This design was run with a modified .lib file in place of the original IHP SG13G2 PDK's. Gate delays, capacitances and power were changed (see the excerpt below), so these are not the results of the original IHP SG13G2. The PDK's .lef, .gds and wire RC files are unchanged.

===== src/rtl/demod_pkg.sv =====
// Shared definitions for the demodulation front end: mode codes used by the core
// and the classifier, plus the classifier's window state and default tuning.
package demod_pkg;

    localparam logic [1:0] MODE_AM   = 2'b00;
    localparam logic [1:0] MODE_BPSK = 2'b01;
    localparam logic [1:0] MODE_FM   = 2'b10;
    localparam logic [1:0] MODE_NONE = 2'b11;

    typedef enum logic {
        IDLE  = 1'b0,
        ACCUM = 1'b1
    } cls_state_e;

    localparam int DEF_WIN_HC  = 32;
    localparam int DEF_AM_THR  = 16;
    localparam int DEF_FM_THR  = 3;
    localparam int DEF_CONFIRM = 2;
    localparam int DEF_TIMEOUT = 1024;

endpackage


===== src/rtl/zc_tracker.sv =====
// Converts offset-binary samples to sign/magnitude, detects zero crossings and
// reports the peak magnitude and length of each half-cycle as it closes.
module zc_tracker (
    input  logic       clk,
    input  logic       rst,
    input  logic       sample_valid,
    input  logic [7:0] sample,
    output logic       hc_done,
    output logic [6:0] hc_peak,
    output logic [7:0] hc_len
);

    logic       have_prev_q, have_prev_d;
    logic       prev_neg_q, prev_neg_d;
    logic [6:0] peak_q, peak_d;
    logic [7:0] len_q, len_d;

    logic [7:0] s;
    logic [7:0] neg_s;
    logic       neg;
    logic [6:0] mag;

    always_comb begin
        s     = sample ^ 8'h80;
        neg   = s[7];
        neg_s = ~s + 8'd1;
        // -128 has no positive twin in 7 bits, so it clips to 127.
        if (!neg)            mag = s[6:0];
        else if (s == 8'h80) mag = 7'h7f;
        else                 mag = neg_s[6:0];
    end

    always_comb begin
        have_prev_d = have_prev_q;
        prev_neg_d  = prev_neg_q;
        peak_d      = peak_q;
        len_d       = len_q;
        hc_done     = 1'b0;
        hc_peak     = peak_q;
        hc_len      = len_q;
        if (sample_valid) begin
            have_prev_d = 1'b1;
            prev_neg_d  = neg;
            if (have_prev_q && (neg != prev_neg_q)) begin
                hc_done = 1'b1;
                peak_d  = mag;
                len_d   = 8'd1;
            end else if (!have_prev_q) begin
                peak_d = mag;
                len_d  = 8'd1;
            end else begin
                peak_d = (mag > peak_q) ? mag : peak_q;
                len_d  = (len_q == 8'hff) ? len_q : len_q + 8'd1;
            end
        end
    end

    always_ff @(posedge clk or posedge rst) begin
        if (rst) begin
            have_prev_q <= 1'b0;
            prev_neg_q  <= 1'b0;
            peak_q      <= 7'd0;
            len_q       <= 8'd0;
        end else begin
            have_prev_q <= have_prev_d;
            prev_neg_q  <= prev_neg_d;
            peak_q      <= peak_d;
            len_q       <= len_d;
        end
    end

endmodule


===== src/rtl/mod_classifier.sv =====
// Modulation recogniser: gathers per-window envelope and interval spreads,
// classifies each window as AM/BPSK/FM/NONE and debounces the result onto mode_select.
module mod_classifier
    import demod_pkg::*;
#(
    parameter int WIN_HC  = DEF_WIN_HC,
    parameter int AM_THR  = DEF_AM_THR,
    parameter int FM_THR  = DEF_FM_THR,
    parameter int CONFIRM = DEF_CONFIRM,
    parameter int TIMEOUT = DEF_TIMEOUT
) (
    input  logic       sys_clk,
    input  logic       sys_rst,
    input  logic [7:0] data_in,
    input  logic       data_valid,
    output logic [1:0] mode_select,
    output logic       mode_valid,
    output logic       mode_change
);

    localparam int HCW = $clog2(WIN_HC + 1);
    localparam int SCW = $clog2(TIMEOUT + 1);
    localparam logic [HCW-1:0] WIN_L  = HCW'(WIN_HC);
    localparam logic [HCW-1:0] MIN_HC = HCW'(4);
    localparam logic [SCW-1:0] TO_L   = SCW'(TIMEOUT);
    localparam logic [6:0]     AM_L   = 7'(AM_THR);
    localparam logic [7:0]     FM_L   = 8'(FM_THR);
    localparam logic [3:0]     CONF_L = 4'(CONFIRM);

    logic       hc_done;
    logic [6:0] hc_peak;
    logic [7:0] hc_len;

    zc_tracker u_zc (
        .clk          (sys_clk),
        .rst          (sys_rst),
        .sample_valid (data_valid),
        .sample       (data_in),
        .hc_done      (hc_done),
        .hc_peak      (hc_peak),
        .hc_len       (hc_len)
    );

    cls_state_e     state_q, state_d;
    logic [HCW-1:0] hc_cnt_q, hc_cnt_d;
    logic [6:0]     env_min_q, env_min_d, env_max_q, env_max_d;
    logic [7:0]     zc_min_q, zc_min_d, zc_max_q, zc_max_d;
    logic [SCW-1:0] smp_cnt_q, smp_cnt_d;
    logic           snap_valid_q, snap_valid_d;
    logic           snap_to_q, snap_to_d;
    logic [HCW-1:0] snap_hc_q, snap_hc_d;
    logic [6:0]     snap_env_q, snap_env_d;
    logic [7:0]     snap_zc_q, snap_zc_d;
    logic           res_valid_q, res_valid_d;
    logic [1:0]     res_q, res_d;
    logic [1:0]     cand_q, cand_d;
    logic [3:0]     cand_cnt_q, cand_cnt_d;
    logic [1:0]     mode_q, mode_d;
    logic           mode_valid_q, mode_valid_d;
    logic           mode_change_q, mode_change_d;

    logic [6:0]     env_min_f, env_max_f;
    logic [7:0]     zc_min_f, zc_max_f;
    logic [HCW-1:0] hc_f;
    logic [SCW-1:0] smp_inc;
    logic [3:0]     cnt_new;

    // Window accumulation; a closing crossing both finishes this window and opens the next.
    always_comb begin
        state_d      = state_q;
        hc_cnt_d     = hc_cnt_q;
        env_min_d    = env_min_q;
        env_max_d    = env_max_q;
        zc_min_d     = zc_min_q;
        zc_max_d     = zc_max_q;
        smp_cnt_d    = smp_cnt_q;
        snap_valid_d = 1'b0;
        snap_to_d    = snap_to_q;
        snap_hc_d    = snap_hc_q;
        snap_env_d   = snap_env_q;
        snap_zc_d    = snap_zc_q;

        env_min_f = (hc_peak < env_min_q) ? hc_peak : env_min_q;
        env_max_f = (hc_peak > env_max_q) ? hc_peak : env_max_q;
        zc_min_f  = (hc_len < zc_min_q) ? hc_len : zc_min_q;
        zc_max_f  = (hc_len > zc_max_q) ? hc_len : zc_max_q;
        hc_f      = hc_cnt_q + HCW'(1);
        smp_inc   = (smp_cnt_q == TO_L) ? smp_cnt_q : smp_cnt_q + SCW'(1);

        if (data_valid) begin
            smp_cnt_d = smp_inc;
            if (state_q == IDLE) begin
                if (hc_done) state_d = ACCUM;
            end else if (hc_done) begin
                env_min_d = env_min_f;
                env_max_d = env_max_f;
                zc_min_d  = zc_min_f;
                zc_max_d  = zc_max_f;
                hc_cnt_d  = hc_f;
            end

            if ((state_q == ACCUM) && hc_done && (hc_f == WIN_L)) begin
                snap_valid_d = 1'b1;
                snap_to_d    = 1'b0;
                snap_hc_d    = hc_f;
                snap_env_d   = env_max_f - env_min_f;
                snap_zc_d    = zc_max_f - zc_min_f;
            end else if (smp_inc == TO_L) begin
                snap_valid_d = 1'b1;
                snap_to_d    = 1'b1;
                snap_hc_d    = hc_cnt_d;
                snap_env_d   = 7'd0;
                snap_zc_d    = 8'd0;
                state_d      = IDLE;
            end

            if (snap_valid_d) begin
                hc_cnt_d  = '0;
                env_min_d = 7'h7f;
                env_max_d = 7'd0;
                zc_min_d  = 8'hff;
                zc_max_d  = 8'd0;
                smp_cnt_d = '0;
            end
        end
    end

    always_comb begin
        res_valid_d = snap_valid_q;
        res_d       = res_q;
        if (snap_valid_q) begin
            if (snap_to_q || (snap_hc_q < MIN_HC)) res_d = MODE_NONE;
            else if (snap_env_q > AM_L)            res_d = MODE_AM;
            else if (snap_zc_q > FM_L)             res_d = MODE_FM;
            else                                   res_d = MODE_BPSK;
        end
    end

    // Debounce: a mode is only adopted once CONFIRM consecutive windows agree on it.
    always_comb begin
        cand_d        = cand_q;
        cand_cnt_d    = cand_cnt_q;
        mode_d        = mode_q;
        mode_valid_d  = mode_valid_q;
        mode_change_d = 1'b0;
        cnt_new       = 4'd1;
        if (res_valid_q) begin
            if (res_q == cand_q)
                cnt_new = (cand_cnt_q == 4'hf) ? cand_cnt_q : cand_cnt_q + 4'd1;
            cand_d     = res_q;
            cand_cnt_d = cnt_new;
            if ((cnt_new >= CONF_L) && (res_q != mode_q)) begin
                mode_d        = res_q;
                mode_valid_d  = (res_q != MODE_NONE);
                mode_change_d = 1'b1;
            end
        end
    end

    always_ff @(posedge sys_clk or posedge sys_rst) begin
        if (sys_rst) begin
            state_q       <= IDLE;
            hc_cnt_q      <= '0;
            env_min_q     <= 7'h7f;
            env_max_q     <= 7'd0;
            zc_min_q      <= 8'hff;
            zc_max_q      <= 8'd0;
            smp_cnt_q     <= '0;
            snap_valid_q  <= 1'b0;
            snap_to_q     <= 1'b0;
            snap_hc_q     <= '0;
            snap_env_q    <= 7'd0;
            snap_zc_q     <= 8'd0;
            res_valid_q   <= 1'b0;
            res_q         <= MODE_NONE;
            cand_q        <= MODE_NONE;
            cand_cnt_q    <= 4'd0;
            mode_q        <= MODE_NONE;
            mode_valid_q  <= 1'b0;
            mode_change_q <= 1'b0;
        end else begin
            state_q       <= state_d;
            hc_cnt_q      <= hc_cnt_d;
            env_min_q     <= env_min_d;
            env_max_q     <= env_max_d;
            zc_min_q      <= zc_min_d;
            zc_max_q      <= zc_max_d;
            smp_cnt_q     <= smp_cnt_d;
            snap_valid_q  <= snap_valid_d;
            snap_to_q     <= snap_to_d;
            snap_hc_q     <= snap_hc_d;
            snap_env_q    <= snap_env_d;
            snap_zc_q     <= snap_zc_d;
            res_valid_q   <= res_valid_d;
            res_q         <= res_d;
            cand_q        <= cand_d;
            cand_cnt_q    <= cand_cnt_d;
            mode_q        <= mode_d;
            mode_valid_q  <= mode_valid_d;
            mode_change_q <= mode_change_d;
        end
    end

    assign mode_select = mode_q;
    assign mode_valid  = mode_valid_q;
    assign mode_change = mode_change_q;

endmodule


===== config.mk =====
export PLATFORM = ihp-sg13g2
export DESIGN_NAME = mod_classifier
export DESIGN_NICKNAME = d
export VERILOG_FILES = /design/src/rtl/demod_pkg.sv /design/src/rtl/zc_tracker.sv /design/src/rtl/mod_classifier.sv
export SDC_FILE = /design/constraint.sdc
export NUM_CORES = 1
export LEC_CHECK = 0
export ABC_CLOCK_PERIOD_IN_PS = 4650
export BUFFER_PORTS_ARGS = -buffer_cell sg13g2_buf_2
export CORE_ASPECT_RATIO = 1.1
export CORE_MARGIN = 20
export CORE_UTILIZATION = 39
export CTS_CLUSTER_DIAMETER = 200
export DETAILED_ROUTE_END_ITERATION = 10
export LIB_FILES = /design/modified/sg13g2_stdcell_typ_1p20V_25C.lib
export PLACE_DENSITY = 0.66
export SLEW_MARGIN = 40
export SYNTH_ARGS = -nofsm -noshare
export SYNTH_HDL_FRONTEND = slang
export SYNTH_SLANG_ARGS = --single-unit

===== constraint.sdc =====
create_clock -name sys_clk -period 4.65 [get_ports sys_clk]
set_input_delay 0.465 -clock sys_clk [delete_from_list [all_inputs] [get_ports sys_clk]]
set_output_delay 0.465 -clock sys_clk [all_outputs]
set_load 0.005 [all_outputs]

===== ihp-sg13g2_excerpts/config.mk =====
# Some lines of ihp-sg13g2/config.mk
# The design's config.mk overrides what is set with ?=.
export DONT_USE_CELLS += \
sg13g2_lgcp_1 \
sg13g2_sighold \
sg13g2_slgcp_1 \
sg13g2_dfrbp_2
export MIN_ROUTING_LAYER    ?= Metal2
export MAX_ROUTING_LAYER    ?= Metal5

===== ihp-sg13g2_excerpts/tech.lef =====
# Some lines of ihp-sg13g2/lef/sg13g2_tech.lef
LAYER Metal2
  TYPE ROUTING ;
  DIRECTION VERTICAL ;
  PITCH 0.48 ;
  WIDTH 0.20 ;
END Metal2
LAYER Metal3
  TYPE ROUTING ;
  DIRECTION HORIZONTAL ;
  PITCH 0.42 ;
  WIDTH 0.20 ;
END Metal3
LAYER Metal4
  TYPE ROUTING ;
  DIRECTION VERTICAL ;
  PITCH 0.48 ;
  WIDTH 0.20 ;
END Metal4
LAYER Metal5
  TYPE ROUTING ;
  DIRECTION HORIZONTAL ;
  PITCH 0.42 ;
  WIDTH 0.20 ;
END Metal5
# Some lines of ihp-sg13g2/lef/sg13g2_stdcell.lef
SITE CoreSite
  CLASS CORE ;
  SIZE 0.48 BY 3.78 ;
END CoreSite

===== ihp-sg13g2_excerpts/setRC.tcl =====
# Some lines of ihp-sg13g2/setRC.tcl
# Resistance in kohm and capacitance in pF, per um of wire. Final timing uses extracted values instead.
set_layer_rc -layer Metal2 -resistance 2.53519E-03 -capacitance 1.69121E-04
set_layer_rc -layer Metal3 -resistance 1.54329E-03 -capacitance 1.82832E-04
set_layer_rc -layer Metal4 -resistance 6.31424E-04 -capacitance 1.66454E-04
set_layer_rc -layer Metal5 -resistance 6.84051E-04 -capacitance 8.57431E-05
set_wire_rc -signal -resistance 2.07259E-03 -capacitance 1.73072E-04
set_wire_rc -clock -resistance 2.48603E-03 -capacitance 1.44812E-04

===== ihp-sg13g2_excerpts/modified/cells.lib =====
/* modified .lib: these are not the original PDK's values */
/* Excerpt of the modified library that the flow read. Cells: for some kinds of gate, the type with
   the most instances after synthesis (run 1). It also covers part of the worst setup path after
   synthesis (run 1). Delay tables are given for some arcs of that path, cut to the rows and columns
   near its slews and loads. Of an arc's conditions, only those that set its delay on the path are
   kept. The other tables are samples, cut to their first index points. Other cells, attributes and
   tables are omitted. */
/* /design/modified/sg13g2_stdcell_typ_1p20V_25C.lib (modified) */
library (sg13g2_stdcell_typ_1p20V_25C) {
  delay_model : table_lookup;
  capacitive_load_unit (1,pf);
  leakage_power_unit : "1pW";
  time_unit : "1ns";
  voltage_unit : "1V";
  input_threshold_pct_fall : 50;
  input_threshold_pct_rise : 50;
  nom_voltage : 1.2;
  output_threshold_pct_fall : 50;
  output_threshold_pct_rise : 50;
  slew_lower_threshold_pct_fall : 20;
  slew_lower_threshold_pct_rise : 20;
  slew_upper_threshold_pct_fall : 80;
  slew_upper_threshold_pct_rise : 80;
  power_lut_template (POWER_7x7ds1) {
    variable_1 : input_transition_time;
    variable_2 : total_output_net_capacitance;
  }
  lu_table_template (TIMING_DELAY_7x7ds1) {
    variable_1 : input_net_transition;
    variable_2 : total_output_net_capacitance;
  }
  power_lut_template (passive_POWER_7x1ds1) {
    variable_1 : input_transition_time;
  }
  cell (sg13g2_a21oi_1) {
    area : 9.072;
    cell_leakage_power : 56.0937;
    pin (Y) {
      direction : "output";
      function : "!((A1*A2)+B1)";
    }
    pin (A1) {
      direction : "input";
      capacitance : 0.00388796;
    }
    pin (A2) {
      direction : "input";
      capacitance : 0.00393384;
    }
    pin (B1) {
      direction : "input";
      capacitance : 0.00371299;
    }
  }
  cell (sg13g2_a221oi_1) {
    area : 14.5152;
    pin (Y) {
      direction : "output";
      function : "!((A1*A2)+(B1*B2)+C1)";
      timing () {
        related_pin : "C1";
        timing_sense : negative_unate;
        timing_type : combinational;
        when : "(!A1 * !A2 * B1 * !B2)";
        cell_rise (TIMING_DELAY_7x7ds1) {
          index_1 ("0.0186, 0.0966");
          index_2 ("0.001, 0.0234");
          values ( \
            "0.0967283, 0.362337", \
            "0.141881, 0.413686" \
          );
        }
      }
    }
    pin (A1) {
      direction : "input";
      capacitance : 0.00382685;
    }
    pin (A2) {
      direction : "input";
      capacitance : 0.00387319;
    }
    pin (B1) {
      direction : "input";
      capacitance : 0.00377264;
    }
    pin (B2) {
      direction : "input";
      capacitance : 0.00389656;
    }
    pin (C1) {
      direction : "input";
      capacitance : 0.00368411;
    }
  }
  cell (sg13g2_and2_1) {
    area : 9.072;
    cell_leakage_power : 127.977;
    pin (X) {
      direction : "output";
      function : "(A*B)";
      timing () {
        related_pin : "A";
        timing_sense : positive_unate;
        timing_type : combinational;
        cell_rise (TIMING_DELAY_7x7ds1) {
          index_1 ("0.0186, 0.0966, 0.174");
          index_2 ("0.001, 0.0234");
          values ( \
            "0.078894, 0.160748", \
            "0.1172, 0.200212", \
            "0.142337, 0.226332" \
          );
        }
      }
    }
    pin (A) {
      direction : "input";
      capacitance : 0.00335618;
    }
    pin (B) {
      direction : "input";
      capacitance : 0.00334768;
    }
  }
  cell (sg13g2_buf_1) {
    area : 7.2576;
    cell_leakage_power : 60.6744;
    pin (X) {
      direction : "output";
      function : "A";
      timing () {
        related_pin : "A";
        timing_sense : positive_unate;
        timing_type : combinational;
        cell_rise (TIMING_DELAY_7x7ds1) {
          index_1 ("0.0186, 0.0966, 0.174");
          index_2 ("0.001, 0.0234");
          values ( \
            "0.0586471, 0.136072", \
            "0.0979097, 0.176089", \
            "0.12247, 0.201519" \
          );
        }
      }
    }
    pin (A) {
      direction : "input";
      capacitance : 0.00291977;
    }
  }
  cell (sg13g2_dfrbpq_1) {
    area : 48.9888;
    cell_leakage_power : 275.679;
    pin (Q) {
      direction : "output";
      function : "IQ";
      timing () {
        related_pin : "CLK";
        timing_sense : non_unate;
        timing_type : rising_edge;
        cell_rise (TIMING_DELAY_7x7ds1) {
          index_1 ("0.0186, 0.0966");
          index_2 ("0.001, 0.0234, 0.039");
          values ( \
            "0.14537, 0.206047, 0.246331", \
            "0.180311, 0.241523, 0.281915" \
          );
        }
      }
    }
    pin (CLK) {
      direction : "input";
      capacitance : 0.00310204;
      internal_power () {
        rise_power (passive_POWER_7x1ds1) {
          index_1 ("0.0186, 0.0966, 0.174");
          values ( \
            "0.00883744, 0.0085284, 0.00854952" \
          );
        }
      }
    }
    pin (D) {
      direction : "input";
      capacitance : 0.00158997;
    }
    pin (RESET_B) {
      direction : "input";
      capacitance : 0.00569706;
    }
    ff (IQ,IQN) {
      clear : "RESET_B'";
      clocked_on : "CLK";
      next_state : "D";
    }
  }
  cell (sg13g2_inv_1) {
    area : 5.4432;
    cell_leakage_power : 48.5125;
    pin (Y) {
      direction : "output";
      function : "!(A)";
      timing () {
        related_pin : "A";
        timing_sense : negative_unate;
        timing_type : combinational;
        cell_rise (TIMING_DELAY_7x7ds1) {
          index_1 ("0.0186, 0.0966");
          index_2 ("0.001, 0.0234, 0.039");
          values ( \
            "0.0203591, 0.0840479, 0.126856", \
            "0.0394351, 0.126105, 0.170619" \
          );
        }
      }
    }
    pin (A) {
      direction : "input";
      capacitance : 0.00283878;
    }
  }
  cell (sg13g2_mux2_1) {
    area : 18.144;
    cell_leakage_power : 115.779;
    pin (X) {
      direction : "output";
      function : "(!S*A0)+(S*A1)";
      timing () {
        related_pin : "A0";
        timing_sense : positive_unate;
        timing_type : combinational;
        cell_rise (TIMING_DELAY_7x7ds1) {
          index_1 ("0.0186, 0.0966");
          index_2 ("0.001, 0.0234");
          values ( \
            "0.0886492, 0.167891", \
            "0.128499, 0.208114" \
          );
        }
      }
    }
    pin (A0) {
      direction : "input";
      capacitance : 0.00241908;
    }
    pin (A1) {
      direction : "input";
      capacitance : 0.00250961;
    }
    pin (S) {
      direction : "input";
      capacitance : 0.00439377;
    }
  }
  cell (sg13g2_nand2_1) {
    area : 7.2576;
    cell_leakage_power : 52.8096;
    pin (Y) {
      direction : "output";
      function : "!(A*B)";
      internal_power () {
        related_pin : "B";
        rise_power (POWER_7x7ds1) {
          index_1 ("0.0186, 0.0966");
          index_2 ("0.001, 0.0234");
          values ( \
            "0.0017647, 0.00189817", \
            "0.00162669, 0.00177502" \
          );
        }
      }
    }
    pin (A) {
      direction : "input";
      capacitance : 0.00375171;
    }
    pin (B) {
      direction : "input";
      capacitance : 0.00387156;
    }
  }
  cell (sg13g2_nand3b_1) {
    area : 12.7008;
    pin (Y) {
      direction : "output";
      function : "!(!A_N*B*C)";
      timing () {
        related_pin : "A_N";
        timing_sense : positive_unate;
        timing_type : combinational;
        cell_rise (TIMING_DELAY_7x7ds1) {
          index_1 ("0.174, 0.3294, 0.6408");
          index_2 ("0.001, 0.0234");
          values ( \
            "0.16547, 0.264627", \
            "0.211107, 0.312635", \
            "0.272911, 0.381942" \
          );
        }
      }
    }
    pin (A_N) {
      direction : "input";
      capacitance : 0.00288933;
    }
    pin (B) {
      direction : "input";
      capacitance : 0.00386502;
    }
    pin (C) {
      direction : "input";
      capacitance : 0.00388679;
    }
  }
  cell (sg13g2_nor2_1) {
    area : 7.2576;
    cell_leakage_power : 48.9249;
    pin (Y) {
      direction : "output";
      function : "!(A+B)";
    }
    pin (A) {
      direction : "input";
      capacitance : 0.00264539;
    }
    pin (B) {
      direction : "input";
      capacitance : 0.00253958;
    }
  }
  cell (sg13g2_nor4_1) {
    area : 10.8864;
    pin (Y) {
      direction : "output";
      function : "!(A+B+C+D)";
      timing () {
        related_pin : "B";
        timing_sense : negative_unate;
        timing_type : combinational;
        cell_fall (TIMING_DELAY_7x7ds1) {
          index_1 ("0.174, 0.3294");
          index_2 ("0.001, 0.0234, 0.039");
          values ( \
            "0.0840461, 0.171078, 0.214674", \
            "0.111367, 0.228698, 0.283474" \
          );
        }
      }
    }
    pin (A) {
      direction : "input";
      capacitance : 0.00259847;
    }
    pin (B) {
      direction : "input";
      capacitance : 0.00261261;
    }
    pin (C) {
      direction : "input";
      capacitance : 0.00258593;
    }
    pin (D) {
      direction : "input";
      capacitance : 0.00246435;
    }
  }
  cell (sg13g2_o21ai_1) {
    area : 9.072;
    cell_leakage_power : 79.7832;
    pin (Y) {
      direction : "output";
      function : "!((A1+A2)*B1)";
      timing () {
        related_pin : "A1";
        timing_sense : negative_unate;
        timing_type : combinational;
        cell_rise (TIMING_DELAY_7x7ds1) {
          index_1 ("0.0966, 0.174");
          index_2 ("0.001, 0.0234");
          values ( \
            "0.101069, 0.271394", \
            "0.120717, 0.300791" \
          );
        }
      }
      internal_power () {
        related_pin : "B1";
        rise_power (POWER_7x7ds1) {
          index_1 ("0.0186, 0.0966");
          index_2 ("0.001, 0.0234");
          values ( \
            "0.00231303, 0.00301445", \
            "0.00210356, 0.00269209" \
          );
        }
      }
    }
    pin (A1) {
      direction : "input";
      capacitance : 0.00310183;
    }
    pin (A2) {
      direction : "input";
      capacitance : 0.00307335;
    }
    pin (B1) {
      direction : "input";
      capacitance : 0.00295286;
    }
  }
  cell (sg13g2_or2_1) {
    area : 9.072;
    cell_leakage_power : 59.7454;
    pin (X) {
      direction : "output";
      function : "(A+B)";
    }
    pin (A) {
      direction : "input";
      capacitance : 0.00251812;
    }
    pin (B) {
      direction : "input";
      capacitance : 0.00234306;
    }
  }
  cell (sg13g2_or4_1) {
    area : 14.5152;
    pin (X) {
      direction : "output";
      function : "(A+B+C+D)";
      timing () {
        related_pin : "A";
        timing_sense : positive_unate;
        timing_type : combinational;
        cell_fall (TIMING_DELAY_7x7ds1) {
          index_1 ("0.0186, 0.0966, 0.174");
          index_2 ("0.001, 0.0234");
          values ( \
            "0.277624, 0.407205", \
            "0.31664, 0.446189", \
            "0.344785, 0.475267" \
          );
        }
      }
    }
    pin (A) {
      direction : "input";
      capacitance : 0.00263961;
    }
    pin (B) {
      direction : "input";
      capacitance : 0.00254709;
    }
    pin (C) {
      direction : "input";
      capacitance : 0.00251368;
    }
    pin (D) {
      direction : "input";
      capacitance : 0.00242994;
    }
  }
  cell (sg13g2_xnor2_1) {
    area : 14.5152;
    cell_leakage_power : 112.965;
    pin (Y) {
      direction : "output";
      function : "!(A^B)";
      timing () {
        related_pin : "A";
        timing_sense : non_unate;
        timing_type : combinational;
        cell_rise (TIMING_DELAY_7x7ds1) {
          index_1 ("0.0186, 0.0966, 0.174");
          index_2 ("0.001, 0.0234");
          values ( \
            "0.0766985, 0.262845", \
            "0.115532, 0.308202", \
            "0.139657, 0.347377" \
          );
        }
      }
    }
    pin (A) {
      direction : "input";
      capacitance : 0.0053407;
    }
    pin (B) {
      direction : "input";
      capacitance : 0.00483389;
    }
  }
}

# results with the modified .lib
---- Cells and area after synthesis (run 1), for the excerpt's cell types ----
instances and area
  library cell      count  total area (µm²)
  nand2_1           105    762.0
  o21ai_1           103    934.4
  dfrbpq_1          97     4751.9
  inv_1             75     408.2
  nor2_1            57     413.7
  a21oi_1           48     435.5
  buf_1             43     312.1
  and2_1            31     281.2
  a221oi_1          25     362.9
  xnor2_1           22     319.3
  nor4_1            17     185.1
  or2_1             14     127.0
  mux2_1            13     235.9
  or4_1             5      72.6
  nand3b_1          5      63.5
  other types (19)  206    2271.8
  total             866    11937.1

---- Worst setup path after synthesis (run 1), arc by arc ----
Ideal clock, no wire load.
start of the path
  kind .................................... register to register
  clock arrival at the launching flip-flop .. 0.0000 ns
arcs
  library cell  arc       edge in and out  input slew (ns)  load (pF)  arc delay (ns)
  dfrbpq_1      CLK -> Q  rise -> rise     0.0000           0.0224     0.1948
  buf_16        A -> X    rise -> rise     0.0922           0.0340     0.1158
  or2_2         B -> X    rise -> rise     0.0304           0.0117     0.1271
  nand3_1       B -> Y    rise -> fall     0.0588           0.0068     0.1549
  o21ai_1       A1 -> Y   fall -> rise     0.1255           0.0030     0.1236
  buf_1         A -> X    rise -> rise     0.0799           0.0228     0.1656
  a221oi_1      A2 -> Y   rise -> fall     0.1201           0.0025     0.1635
  or4_1         B -> X    fall -> fall     0.1162           0.0111     0.3758
  a221oi_1      A2 -> Y   fall -> rise     0.1015           0.0055     0.3035
  nand3b_1      A_N -> Y  rise -> rise     0.2242           0.0080     0.2113
  a21oi_2       A2 -> Y   rise -> fall     0.1136           0.0091     0.1464
  a221oi_1      A2 -> Y   fall -> rise     0.1020           0.0104     0.3735
  nor4_1        B -> Y    rise -> fall     0.3170           0.0026     0.1175
  or4_1         A -> X    fall -> fall     0.0840           0.0029     0.3212
  buf_1         A -> X    fall -> fall     0.0623           0.0216     0.1445
  a21o_1        A1 -> X   fall -> fall     0.0883           0.0036     0.2006
  a221oi_1      C1 -> Y   fall -> rise     0.0484           0.0030     0.1374
  nand2b_1      A_N -> Y  rise -> rise     0.1740           0.0016     0.1634
end of the path
  data arrival time ....................... 3.5405 ns
  data required time ...................... 4.5298 ns
  setup slack ............................. 0.9893 ns

# results with the modified .lib
==> key figures, run 1 <==
CTS
  – Clock Pin Slew Worst Setup and Hold Paths: 0.04 ns
  – Clk sinks: 97
  – Post-CTS Hold Buffers: 0
  – Post-CTS Setup Bufs: 0
  – Clock Root Buffer: buf_8
  – Num CTS Buffers: 17
  – Clk buf depth: 2
  – H-tree Lvls: 4
  – Post-cts sizing count: 0
  – CTS tree: done
  – Worst skew pair latency: 0.41 ns

Timing
  – RSZ-0062 raised after global routing: no
  – Slew @ Worst Pin: 0.526 ns
  – Fin crit period: 4.27 ns
  – Final hold violation count: 0
  – Clock Skew: 0.0122 ns
  – Max Transition Viols Final: 0
  – Max_slew headroom: 79.0%
  – Crit share post-route: 91.7%
  – FMAX: 234 MHz
  – Setup violators final: 0
  – Max-fanout violation count: 1
  – Final setup TNS: 0 ns

Die
  – Ports: 15
  – Die X: 207 um
  – Chip Height: 224 um
  – Core area: 29600 sq um
  – Initial Util: 40.3%
  – DIE AREA: 46200 sq um
  – Tap cell count: 0
  – Cell Rows: 47

Worst setup path
  – CP most frequent cell: a221oi_1
  – Worst reg2reg endpoint: snap_zc_q[7]
  – Crit. End Element: flop
  – CP endpoint: snap_zc_q[7]
  – Critical path's slowest cell: a21o_1
  – Worst Setup SP: u_zc.hc_len[3]
  – R2R cell count: 17
  – Critical Path Max Stage Delay: 0.34 ns
  – Critical R2R Launch: u_zc.hc_len[3]
  – CP required: 4.93 ns
  – Worst Setup Start Kind: flop
  – CP Cell Sequence: buf_1 > nand2b_1 > nand3_1 > o21ai_1 > a21o_1 > buf_1 > a221oi_1 > a22oi_1 > nand3b_1 > a21oi_2 > a221oi_1 > buf_2 > or3_1 > a22oi_1 > nor2b_1 > a221oi_1 > nand2b_1
  – Setup slack, reg-to-reg: 0.38 ns
  – Kind of critical path: reg -> reg
  – Crit path arrival time: 4.55 ns
  – Crit path max fanout: 7

GRT
  – Vias in the first global route: 5756
  – Tot GR Track Use: 6.20%
  – Largest net degree at the start of global routing: 17
  – Initial antenna violation count: 0
  – Total gr overflow: 0
  – First-pass GRT wire length: 34500 um

Yosys
  – Synth Area per Inst: 13.8 sq um
  – Yosys top cell area share: 39.8%
  – Syn Inst Count: 866
  – Synthesis Warnings: 1
  – Post-synthesis sequential area ratio: 39.8%
  – Synth top cells by count: 105 x nand2_1, 103 x o21ai_1, 97 x dfrbpq_1
  – Syn nets: 877
  – #FFs+latches synth: 97
  – Synth area leader: dfrbpq_1
  – Post-synth top flop: dfrbpq_1
  – Cell Area, Synth: 11900 sq um
  – Yosys cell types: 34
  – Top post-synthesis cells by area: dfrbpq_1 40%, o21ai_1 7.8%, nand2_1 6.4%
  – Most frequent cell after synthesis: nand2_1

Cells and area
  – Share of cells above drive strength 1: 6.06%
  – Fillers: 1817
  – Finished Cell Area: 12800 sq um
  – Antenna cells: 0
  – Area growth, synth to finish: 7.16%
  – # nets final: 906

Status
  – Outcome: finished, violations left
  – Failing checks: max-fanout violations

Power
  – Clock network fraction of total power: 24.9%
  – Logic gate share of total power: 39.7%
  – Sw frac: 35.2%
  – P_leak: 682 nW
  – Worst vdd ir: 2.58 mV
  – Internal power: 2.14 mW
  – Flop pwr share: 35.4%
  – Power per cell area: 259 nW/um^2
  – P_sw: 1.17 mW

Place
  – PortBufs: 14
  – DPL Wire Length: 16300 um
  – Placed Area: 11900 sq um
  – GPL Wtd Cong: 0.477

Hold path
  – Min-delay src: res_valid_d
  – HP Class: reg -> reg

Routing
  – Drt pass-1 iters: 4
  – 1st-iter DRT viols: 300
  – WL final: 21000 um
  – Post-DRT Antenna Nets: 0
  – Vias post-DR: 5943
  – Routed vias/inst: 6.55
  – WL/cell: 23.1 um
  – Post-route DRC: 0

Job
  – Max capacitance violation total: 0
## worst max-delay path, delay by kind of cell (launching register included)
family                 cells  cell delay [ns]
AND/OR/NAND/NOR            6             1.29
buffers and inverters      3             0.60
AO/OA/AOI/OAI              8             2.02
flip-flops                 1             0.23
## flip-flops by register name, summed over array words and instances, names as in the netlist, 6 cells and up
| register | count |
|---|---|
| smp_cnt_q | 11 |
| zc_min_q | 8 |
| env_max_q | 7 |
| hc_cnt_q | 6 |
| snap_env_q | 7 |
| env_min_q | 7 |
| u_zc.hc_len | 8 |
| zc_max_q | 8 |
| snap_zc_q | 6 |
| u_zc.hc_peak | 7 |
## area by class of cell
cell class              instances  area, sq um  share of cell area [%]
flip-flops and latches         97         4750                    37.1
inverters                      76          415                    3.25
multi-input cells             630         6180                    48.3
clock buffers                  32          885                    6.92
repair buffers                 73          561                    4.38
## routing by layer
layer	global-route usage (%)	wire length [um]	up-vias	share of wire [%]
Metal5	0	0	-	0
Metal4	0.311	885	0	4.2
Metal3	10.0	9180	169	44
Metal2	15.0	10900	2659	52
Metal1	-	-	3115	-
## power by group through the flow
stage	sequential (mW)	clock (mW)	combinational (mW)
finish	1.17	0.824	1.31
CTS	1.17	0.840	1.30
global route	1.19	0.871	1.45
floorplan	1.12	0	1.14
global placement	1.18	0	1.28
detailed placement	1.18	0	1.29
## kinds of logic after synthesis
kind of cell | share of synthesized area [%]
XOR/XNOR | 4.50
AND/OR/NAND/NOR | 24.9
multiplexers | 1.98
buffers and inverters | 8.44
AO/OA/AOI/OAI | 20.4
flip-flops | 39.8
## stage by stage
step                setup slack [ns]  power [mW]  hold WS [ns]  std cells  util (%)
floorplan                      0.989        2.26         0.189        866         -
global placement               0.502        2.46         0.202        875      40.2
detailed placement             0.424        2.47         0.200        875      40.2
CTS                            0.364        3.31         0.213        907      43.2
global route                  0.0180        3.51         0.206        908      43.2
finish                         0.384        3.31         0.206        908      43.2
## worst min path at each step
stage,end,slack [ns],cells past startpoint
floorplan,res_valid_q,0.19,0
global placement,res_valid_q,0.20,0
detailed placement,res_valid_q,0.20,0
CTS,res_valid_q,0.21,0
global route,res_valid_q,0.21,0
finish,res_valid_q,0.21,0
## layout by cell type (no fill, tap or decap), types with 31 or more instances in the layout
master	Yosys	final
and2_1	31	31
buf_1	43	56
buf_2	11	32
inv_1	75	75
a22oi_1	43	43
nand2_1	105	105
o21ai_1	103	103
a21oi_1	48	48
nor2_1	57	57
dfrbpq_1	97	97
Power figures use the tool's default switching activity.
==> run 2, diff against run 1 <==
--- a/config.mk
+++ b/config.mk
@@ -5,6 +5,7 @@
 export SDC_FILE = /design/constraint.sdc
 export NUM_CORES = 1
 export LEC_CHECK = 0
+export ABC_AREA = 1
 export ABC_CLOCK_PERIOD_IN_PS = 4650
 export BUFFER_PORTS_ARGS = -buffer_cell sg13g2_buf_2
 export CORE_ASPECT_RATIO = 1.1
# results with the modified .lib
==> key figures, run 2 <==
Die
  – DIE AREA: 43200 sq um (-6.6%)
  – Initial Util: 40.5% (+0.16 points)
  – Core area: 27100 sq um (-8.4%)
  – Ports: 15 (unchanged)
  – Tap cell count: 0 (unchanged)
  – Die X: 200 um (-3.3%)
  – Chip Height: 216 um (-3.4%)
  – Cell Rows: 45 (-4.3%)

Cells and area
  – Top reg by flops: smp_cnt_q
  – Number of flip-flops under the largest register name: 11 (unchanged)
  – # nets final: 883 (-2.5%)
  – Share of cells above drive strength 1: 11.1% (+5.0 points)
  – Area growth, synth to finish: 7.50%
  – Commonest non-fill, non-tap cell in the layout: nor2_1
  – Most frequent cells in the layout: 203 x nor2_1, 177 x inv_1, 97 x dfrbpq_1, 61 x nor3_1, 56 x a21oi_1
  – Antenna cells: 0 (unchanged)

Status
  – Failing checks: max-fanout violations
  – Outcome: finished, violations left

Timing
  – Final hold violation count: 0 (unchanged)
  – RSZ-0062 raised after global routing: no
  – Setup violators final: 0 (unchanged)
  – Fin crit period: 2.69 ns (-1.58 ns)
  – Max-fanout violation count: 1 (unchanged)
  – Clock Skew: 0.0127 ns (+0.000454 ns)
  – Max Transition Viols Final: 0 (unchanged)
  – Max_slew headroom: 88.4% (+9.4 points)
  – Crit share post-route: 57.9% (-34 points)
  – FMAX: 372 MHz (+59%)
  – Final setup TNS: 0 ns (unchanged)
  – Slew @ Worst Pin: 0.291 ns (-0.235 ns)

Job
  – Max capacitance violation total: 0 (unchanged)

Worst setup path
  – CP Cell Sequence: inv_1 > nor3_2 > inv_1 > nor2_2 > inv_2 > nor2_2 > inv_1 > nor2_2 > inv_2 > nor2_2 > inv_1 > nor2_2 > inv_1 > nor3_2 > xnor2_1 > nor3_2 > nor2_2 > inv_2 > nor2_2 > buf_1 > buf_1 > a22oi_1 > inv_1
  – Crit path arrival time: 3.00 ns (-1.55 ns)
  – Worst Setup Start Kind: flop
  – Kind of critical path: reg -> reg
  – Worst path top cell family by delay: buffers and inverters
  – CP required: 4.96 ns (+0.03 ns)
  – Crit path max fanout: 8 (+1)
  – Critical path's slowest cell: buf_1
  – Critical Path Max Stage Delay: 0.29 ns (-0.05 ns)
  – Crit. End Element: flop
  – Critical path buffers and inverters: 11 (+8)
  – CP most frequent cell: nor2_2

Place
  – DPL Wire Length: 13100 um (-20%)
  – PortBufs: 14 (unchanged)
  – GPL Wtd Cong: 0.486 (+2.0%)

GRT
  – Tot GR Track Use: 5.52% (-0.69 points)
  – Vias in the first global route: 5042 (-12%)
  – Initial antenna violation count: 0 (unchanged)
  – First-pass GRT wire length: 28300 um (-18%)
  – Largest net degree at the start of global routing: 17 (unchanged)
  – Total gr overflow: 0 (unchanged)

CTS
  – Clk buf depth: 2 (unchanged)
  – Clock Pin Slew Worst Setup and Hold Paths: 0.04 ns (about the same)
  – Post-cts sizing count: 0 (unchanged)
  – Worst skew pair latency: 0.41 ns (about the same)
  – Clk sinks: 97 (unchanged)
  – Num CTS Buffers: 17 (unchanged)
  – H-tree Lvls: 4 (unchanged)
  – Post-CTS Setup Bufs: 0 (unchanged)
  – Clock Root Buffer: buf_8
  – CTS tree: done
  – Post-CTS Hold Buffers: 0 (unchanged)

Routing
  – Drt pass-1 iters: 5 (+1)
  – Post-DRT Antenna Nets: 0 (unchanged)
  – Vias post-DR: 4998 (-16%)
  – 1st-iter DRT viols: 137 (-54%)
  – Post-route DRC: 0 (unchanged)
  – WL final: 16600 um (-21%)
  – Routed vias/inst: 5.65 (-14%)
  – WL/cell: 18.8 um (-19%)

Yosys
  – Post-synthesis sequential area ratio: 43.3% (+3.5 points)
  – Post-synth top flop: dfrbpq_1
  – #FFs+latches synth: 97 (unchanged)
  – Main combinational cell family by area after synthesis: simple AND/OR/NAND/NOR gates
  – Post-synthesis compound-gate area fraction: 11.6% (-8.8 points)
  – Area fraction in and, or, nand and nor cells after synthesis: 28.8% (+3.8 points)
  – XOR/XNOR Fraction of Synth Area: 2.25% (-2.3 points)
  – Top post-synthesis cells by area: dfrbpq_1 43%, nor2_1 13%, inv_1 8.8%
  – Syn nets: 837 (-4.6%)
  – Yosys top cell area share: 43.3% (+3.5 points)
  – Yosys cell types: 34 (unchanged)
  – Synth Area per Inst: 13.3 sq um (-3.6%)
  – Synthesis Warnings: 1 (unchanged)
  – Synth area leader: dfrbpq_1
  – Cell Area, Synth: 11000 sq um (-8.0%)
  – Synth top cells by count: 203 x nor2_1, 177 x inv_1, 97 x dfrbpq_1
  – Syn Inst Count: 826 (-4.6%)
  – Mux cell area share after synthesis: 0.661% (-1.3 points)
  – Most frequent cell after synthesis: nor2_1

Power
  – Internal power: 2.12 mW (-1.3%)
  – Sw frac: 31.6% (-3.6 points)
  – P_leak: 616 nW (-9.8%)
  – P_sw: 0.978 mW (-16%)
  – Logic gate share of total power: 34.9% (-4.8 points)
  – Flop pwr share: 38.4% (+3.0 points)
  – Total Power: 3.09 mW (-6.5%)
  – Power per cell area: 262 nW/um^2 (+1.3%)
  – Worst vdd ir: 2.14 mV (-17%)
  – Clock network fraction of total power: 26.8% (+1.9 points)

Hold path
  – HP Class: reg -> reg
## run 2: changes by cell type in the layout (fill, tap and decap cells not counted), sizes merged, moves of 21 or more
| cell | before | now |
|---|---|---|
| inv | 76 | 188 |
| nand3 | 22 | 1 |
| nor3 | 19 | 67 |
| and2 | 31 | 2 |
| nand2 | 105 | 9 |
| nor2b | 23 | 54 |
| nor2 | 57 | 223 |
| buf | 105 | 79 |
| a221oi | 25 | 1 |
| nand2b | 22 | 0 |
| o21ai | 103 | 18 |
## run 2: cell families after synthesis
| family | after synthesis |
|---|---|
| AOI/OAI and AO/OA | 128 |
| DFF | 97 |
| buffers and inverters | 208 |
| xor gates and xnor gates | 17 |
| muxes | 4 |
| and+or+nand+nor | 372 |
## run 2: final cells by class
class / instances / area [sq um]
clock buffers: 32 / 885
repair buffers: 47 / 367
inverters: 188 / 1050
flip-flops and latches: 97 / 4750
fillers: 1699 / 15300
multi-input cells: 521 / 4750
## run 2: final timing paths
check                             startpoint        endpoint  slack, ns  cells past startpoint
worst min register to register   res_valid_d     res_valid_q       0.20                      0
worst min-delay path             res_valid_d     res_valid_q       0.20                      0
min in group asynchronous            sys_rst   snap_env_q[4]       0.35                      2
max in group asynchronous            sys_rst  u_zc.hc_len[0]       3.25                      5
worst max register to register  smp_cnt_q[0]     zc_min_q[2]       1.96                     23
worst max-delay path            smp_cnt_q[0]     zc_min_q[2]       1.96                     23
## run 2: power by group through the flow
| stage | Clock, mW | Sequential (mW) | Combinational, mW |
|---|---|---|---|
| after floorplan | 0 | 1.17 | 0.930 |
| after global placement | 0 | 1.20 | 1.05 |
| after detailed placement | 0 | 1.20 | 1.07 |
| after CTS | 0.843 | 1.19 | 1.08 |
| after global routing | 0.880 | 1.21 | 1.21 |
| final | 0.829 | 1.19 | 1.08 |
## run 2: through the flow
stage / area (sq um) / util, % / cells / hold slack (ns) / setup slack, ns
2_1_floorplan: 11000 / - / 826 / 0.179 / 2.17
3_3_place_gp: 10900 / 40.3 / 853 / 0.185 / 1.82
3_5_place_dp: 10900 / 40.3 / 853 / 0.185 / 1.73
4_1_cts: 11800 / 43.5 / 885 / 0.200 / 1.95
5_1_grt: 11800 / 43.5 / 885 / 0.205 / 1.61
6_report: 11800 / 43.5 / 885 / 0.197 / 1.96
## run 2: metal layers
layer | wire, um | vias up | GRT usage [%]
Metal3 | 7410 | 65 | 9.15
Metal2 | 8900 | 2152 | 13.4
Metal1 | - | 2781 | -
Metal4 | 324 | 0 | 0
Metal5 | 0 | - | 0
## run 2: worst register-to-register path, stage by stage (launching register included)
cell	delay, ns
dfrbpq_1	0.22
inv_1	0.06
nor3_2	0.13
inv_1	0.06
nor2_2	0.08
inv_2	0.04
nor2_2	0.07
inv_1	0.05
nor2_2	0.07
inv_2	0.04
nor2_2	0.07
inv_1	0.04
nor2_2	0.07
inv_1	0.06
nor3_2	0.10
xnor2_1	0.19
nor3_2	0.13
nor2_2	0.09
inv_2	0.07
nor2_2	0.15
buf_1	0.24
buf_1	0.29
a22oi_1	0.21
inv_1	0.05
==> run 3, diff against run 2 <==
--- a/config.mk
+++ b/config.mk
@@ -6,7 +6,7 @@
 export NUM_CORES = 1
 export LEC_CHECK = 0
 export ABC_AREA = 1
-export ABC_CLOCK_PERIOD_IN_PS = 4650
+export ABC_CLOCK_PERIOD_IN_PS = 2200
 export BUFFER_PORTS_ARGS = -buffer_cell sg13g2_buf_2
 export CORE_ASPECT_RATIO = 1.1
 export CORE_MARGIN = 20
@@ -14,7 +14,7 @@
 export CTS_CLUSTER_DIAMETER = 200
 export DETAILED_ROUTE_END_ITERATION = 10
 export LIB_FILES = /design/modified/sg13g2_stdcell_typ_1p20V_25C.lib
-export PLACE_DENSITY = 0.66
+export PLACE_DENSITY = 0.68
 export SLEW_MARGIN = 40
 export SYNTH_ARGS = -nofsm -noshare
 export SYNTH_HDL_FRONTEND = slang
==> constraint.sdc (replaced) <==
create_clock -name sys_clk -period 2.2 [get_ports sys_clk]
set_input_delay 0.22 -clock sys_clk [delete_from_list [all_inputs] [get_ports sys_clk]]
set_output_delay 0.22 -clock sys_clk [all_outputs]
set_load 0.005 [all_outputs]
# results with the modified .lib
==> key figures, run 3 (synthesized netlist as in run 2, its figures left out) <==
Status
  – Outcome: finished, violations left
  – Failing checks: max-fanout violations, negative setup slack

Timing
  – Setup violators final: 1 (+1)
  – Max Transition Viols Final: 0 (unchanged)
  – RSZ-0062 raised after global routing: yes
  – Max-fanout violation count: 1 (unchanged)
  – Final hold violation count: 0 (unchanged)
  – Max_slew headroom: 87.5% (-0.88 points)
  – Fin crit period: 2.20 ns (-0.487 ns)
  – Crit share post-route: 100% (+42 points)
  – Final setup TNS: -0.00380 ns (-0.00380 ns)
  – Final WS setup: -0.00380 ns (-1.96 ns)
  – Slew @ Worst Pin: 0.313 ns (+0.0221 ns)
  – FMAX: 454 MHz (+22%)
  – Clock Skew: 0.0111 ns (-0.00156 ns)

Die
  – Initial Util: 40.5% (unchanged)
  – Tap cell count: 0 (unchanged)
  – Chip Height: 216 um (unchanged)
  – Cell Rows: 45 (unchanged)
  – DIE AREA: 43200 sq um (unchanged)
  – Core area: 27100 sq um (unchanged)
  – Die X: 200 um (unchanged)
  – Ports: 15 (unchanged)

Cells and area
  – # nets final: 948 (+7.4%)
  – Share of cells above drive strength 1: 18.4% (+7.3 points)
  – Area growth, synth to finish: 16.8%
  – Commonest non-fill, non-tap cell in the layout: nor2_1
  – Top reg by flops: smp_cnt_q
  – Antenna cells: 0 (unchanged)
  – Number of flip-flops under the largest register name: 11 (unchanged)
  – Layout Utilization: 47.3% (+3.8 points)
  – Most frequent cells in the layout: 191 x nor2_1, 167 x inv_1, 90 x dfrbpq_1, 74 x buf_1, 57 x nor3_1

Power
  – P_sw: 2.23 mW (+130%)
  – Flop pwr share: 36.1% (-2.3 points)
  – Total Power: 6.97 mW (+130%)
  – Logic gate share of total power: 39.0% (+4.1 points)
  – P_leak: 590 nW (-4.2%)
  – Power per cell area: 543 nW/um^2 (+110%)
  – Sw frac: 32.0% (+0.37 points)
  – Worst vdd ir: 13.0 mV (+510%)
  – Internal power: 4.74 mW (+120%)
  – Clock network fraction of total power: 24.8% (-2.0 points)

Worst setup path
  – Critical R2R Launch: smp_cnt_q[2]
  – Kind of critical path: reg -> reg
  – Worst Setup Start Kind: flop
  – CP endpoint: env_max_q[3]
  – Crit path max fanout: 8 (unchanged)
  – Crit path arrival time: 2.50 ns (-0.50 ns)
  – Worst reg2reg endpoint: env_max_q[3]
  – Worst Setup SP: smp_cnt_q[2]
  – R2R cell count: 23 (unchanged)
  – CP required: 2.49 ns (-2.47 ns)
  – Setup slack, reg-to-reg: -0.004 ns (-1.96 ns)
  – Crit. End Element: flop

GRT
  – Initial antenna violation count: 0 (unchanged)
  – First-pass GRT wire length: 29200 um (+3.3%)
  – Tot GR Track Use: 5.70% (+0.18 points)
  – Total gr overflow: 0 (unchanged)
  – Largest net degree at the start of global routing: 17 (unchanged)
  – Vias in the first global route: 5179 (+2.7%)

Routing
  – WL/cell: 19.0 um (+1.1%)
  – Vias post-DR: 5228 (+4.6%)
  – Drt pass-1 iters: 4 (-1)
  – 1st-iter DRT viols: 183 (+34%)
  – Post-route DRC: 0 (unchanged)
  – Post-DRT Antenna Nets: 0 (unchanged)
  – Routed vias/inst: 5.50 (-2.6%)
  – WL final: 18000 um (+8.5%)

Place
  – Worst slack, placed: -0.0410 ns (-1.77 ns)
  – PortBufs: 14 (unchanged)
  – DPL Wire Length: 13500 um (+3.2%)
  – GPL Wtd Cong: 0.485 (-0.14%)

CTS
  – Clk buf depth: 2 (unchanged)
  – Clock Root Buffer: buf_8
  – H-tree Lvls: 4 (unchanged)
  – Post-CTS Hold Buffers: 0 (unchanged)
  – Clk sinks: 97 (unchanged)
  – CTS tree: done
  – Worst skew pair latency: 0.41 ns (about the same)
  – Clock Pin Slew Worst Setup and Hold Paths: 0.04 ns (about the same)
  – Num CTS Buffers: 17 (unchanged)

Job
  – Max capacitance violation total: 0 (unchanged)

Hold path
  – HP Class: in -> async
==> run 3: changes by cell type in the layout (fill, tap and decap cells not counted), sizes merged <==
cell  change
buf      +65
==> run 3: power by group through the flow <==
| stage | registers [mW] | logic (mW) | clock network, mW |
|---|---|---|---|
| 6_report | 2.52 | 2.72 | 1.73 |
| 5_1_grt | 2.56 | 3.02 | 1.84 |
| 4_1_cts | 2.50 | 2.45 | 1.78 |
| 3_5_place_dp | 2.52 | 2.43 | 0 |
| 3_3_place_gp | 2.52 | 2.40 | 0 |
| 2_1_floorplan | 2.46 | 1.97 | 0 |
==> run 3: final cells by class <==
type	instances	area (sq um)
multi-input combinational	521	4920
timing repair buffer	112	1180
fill	1614	14300
clock buffer	32	885
sequential	97	4760
inverter	188	1070
==> run 3: worst max-delay path: stages (launching register included) <==
cell,delay [ns]
dfrbpq_2,0.18
inv_2,0.03
nor3_2,0.10
inv_1,0.05
nor2_2,0.08
inv_2,0.04
nor2_2,0.08
inv_2,0.04
nor2_2,0.09
inv_2,0.05
nor2_2,0.08
inv_2,0.04
nor2_2,0.08
inv_2,0.05
nor3_2,0.12
xnor2_1,0.21
nor3_2,0.08
nor2_2,0.09
nor2_2,0.05
nor2_2,0.13
buf_8,0.16
buf_16,0.10
a22oi_1,0.11
inv_1,0.06
==> run 3: worst min path at each step <==
| stage | from | to | slack [ns] | cells after the start |
|---|---|---|---|---|
| after global routing | sys_rst | snap_env_q[3] | 0.08 | 2 |
| after floorplan | res_valid_d | res_valid_q | 0.18 | 0 |
| after global placement | res_valid_d | res_valid_q | 0.19 | 0 |
| after CTS | sys_rst | snap_env_q[3] | 0.07 | 2 |
| after detailed placement | res_valid_d | res_valid_q | 0.18 | 0 |
| final | sys_rst | snap_env_q[3] | 0.09 | 2 |
==> run 3: routing by layer <==
layer / up-vias / GRT usage, % / share of wire [%] / wire [um]
Metal1: 2910 / - / - / -
Metal5: - / 0 / 0 / 0
Metal3: 68 / 9.40 / 44 / 7860
Metal4: 0 / 0 / 2.8 / 507
Metal2: 2250 / 13.9 / 54 / 9680
==> run 3: repair_timing <==
item / in CTS / in global routing
cloned: 0 / 0
setup endpoints to repair: 17 / 60
setup buffers: 1 / 15
resized for setup: 3 / 71
hold endpoints to repair: 0 / 0
pin swaps: 4 / 30
==> run 3: metrics by stage <==
step	instances	hold WS, ns	area, sq um
finish	950	0.0872	12800
CTS	935	0.0719	12300
global placement	902	0.185	11400
floorplan	826	0.179	11000
global route	950	0.0763	12800
detailed placement	902	0.184	11400
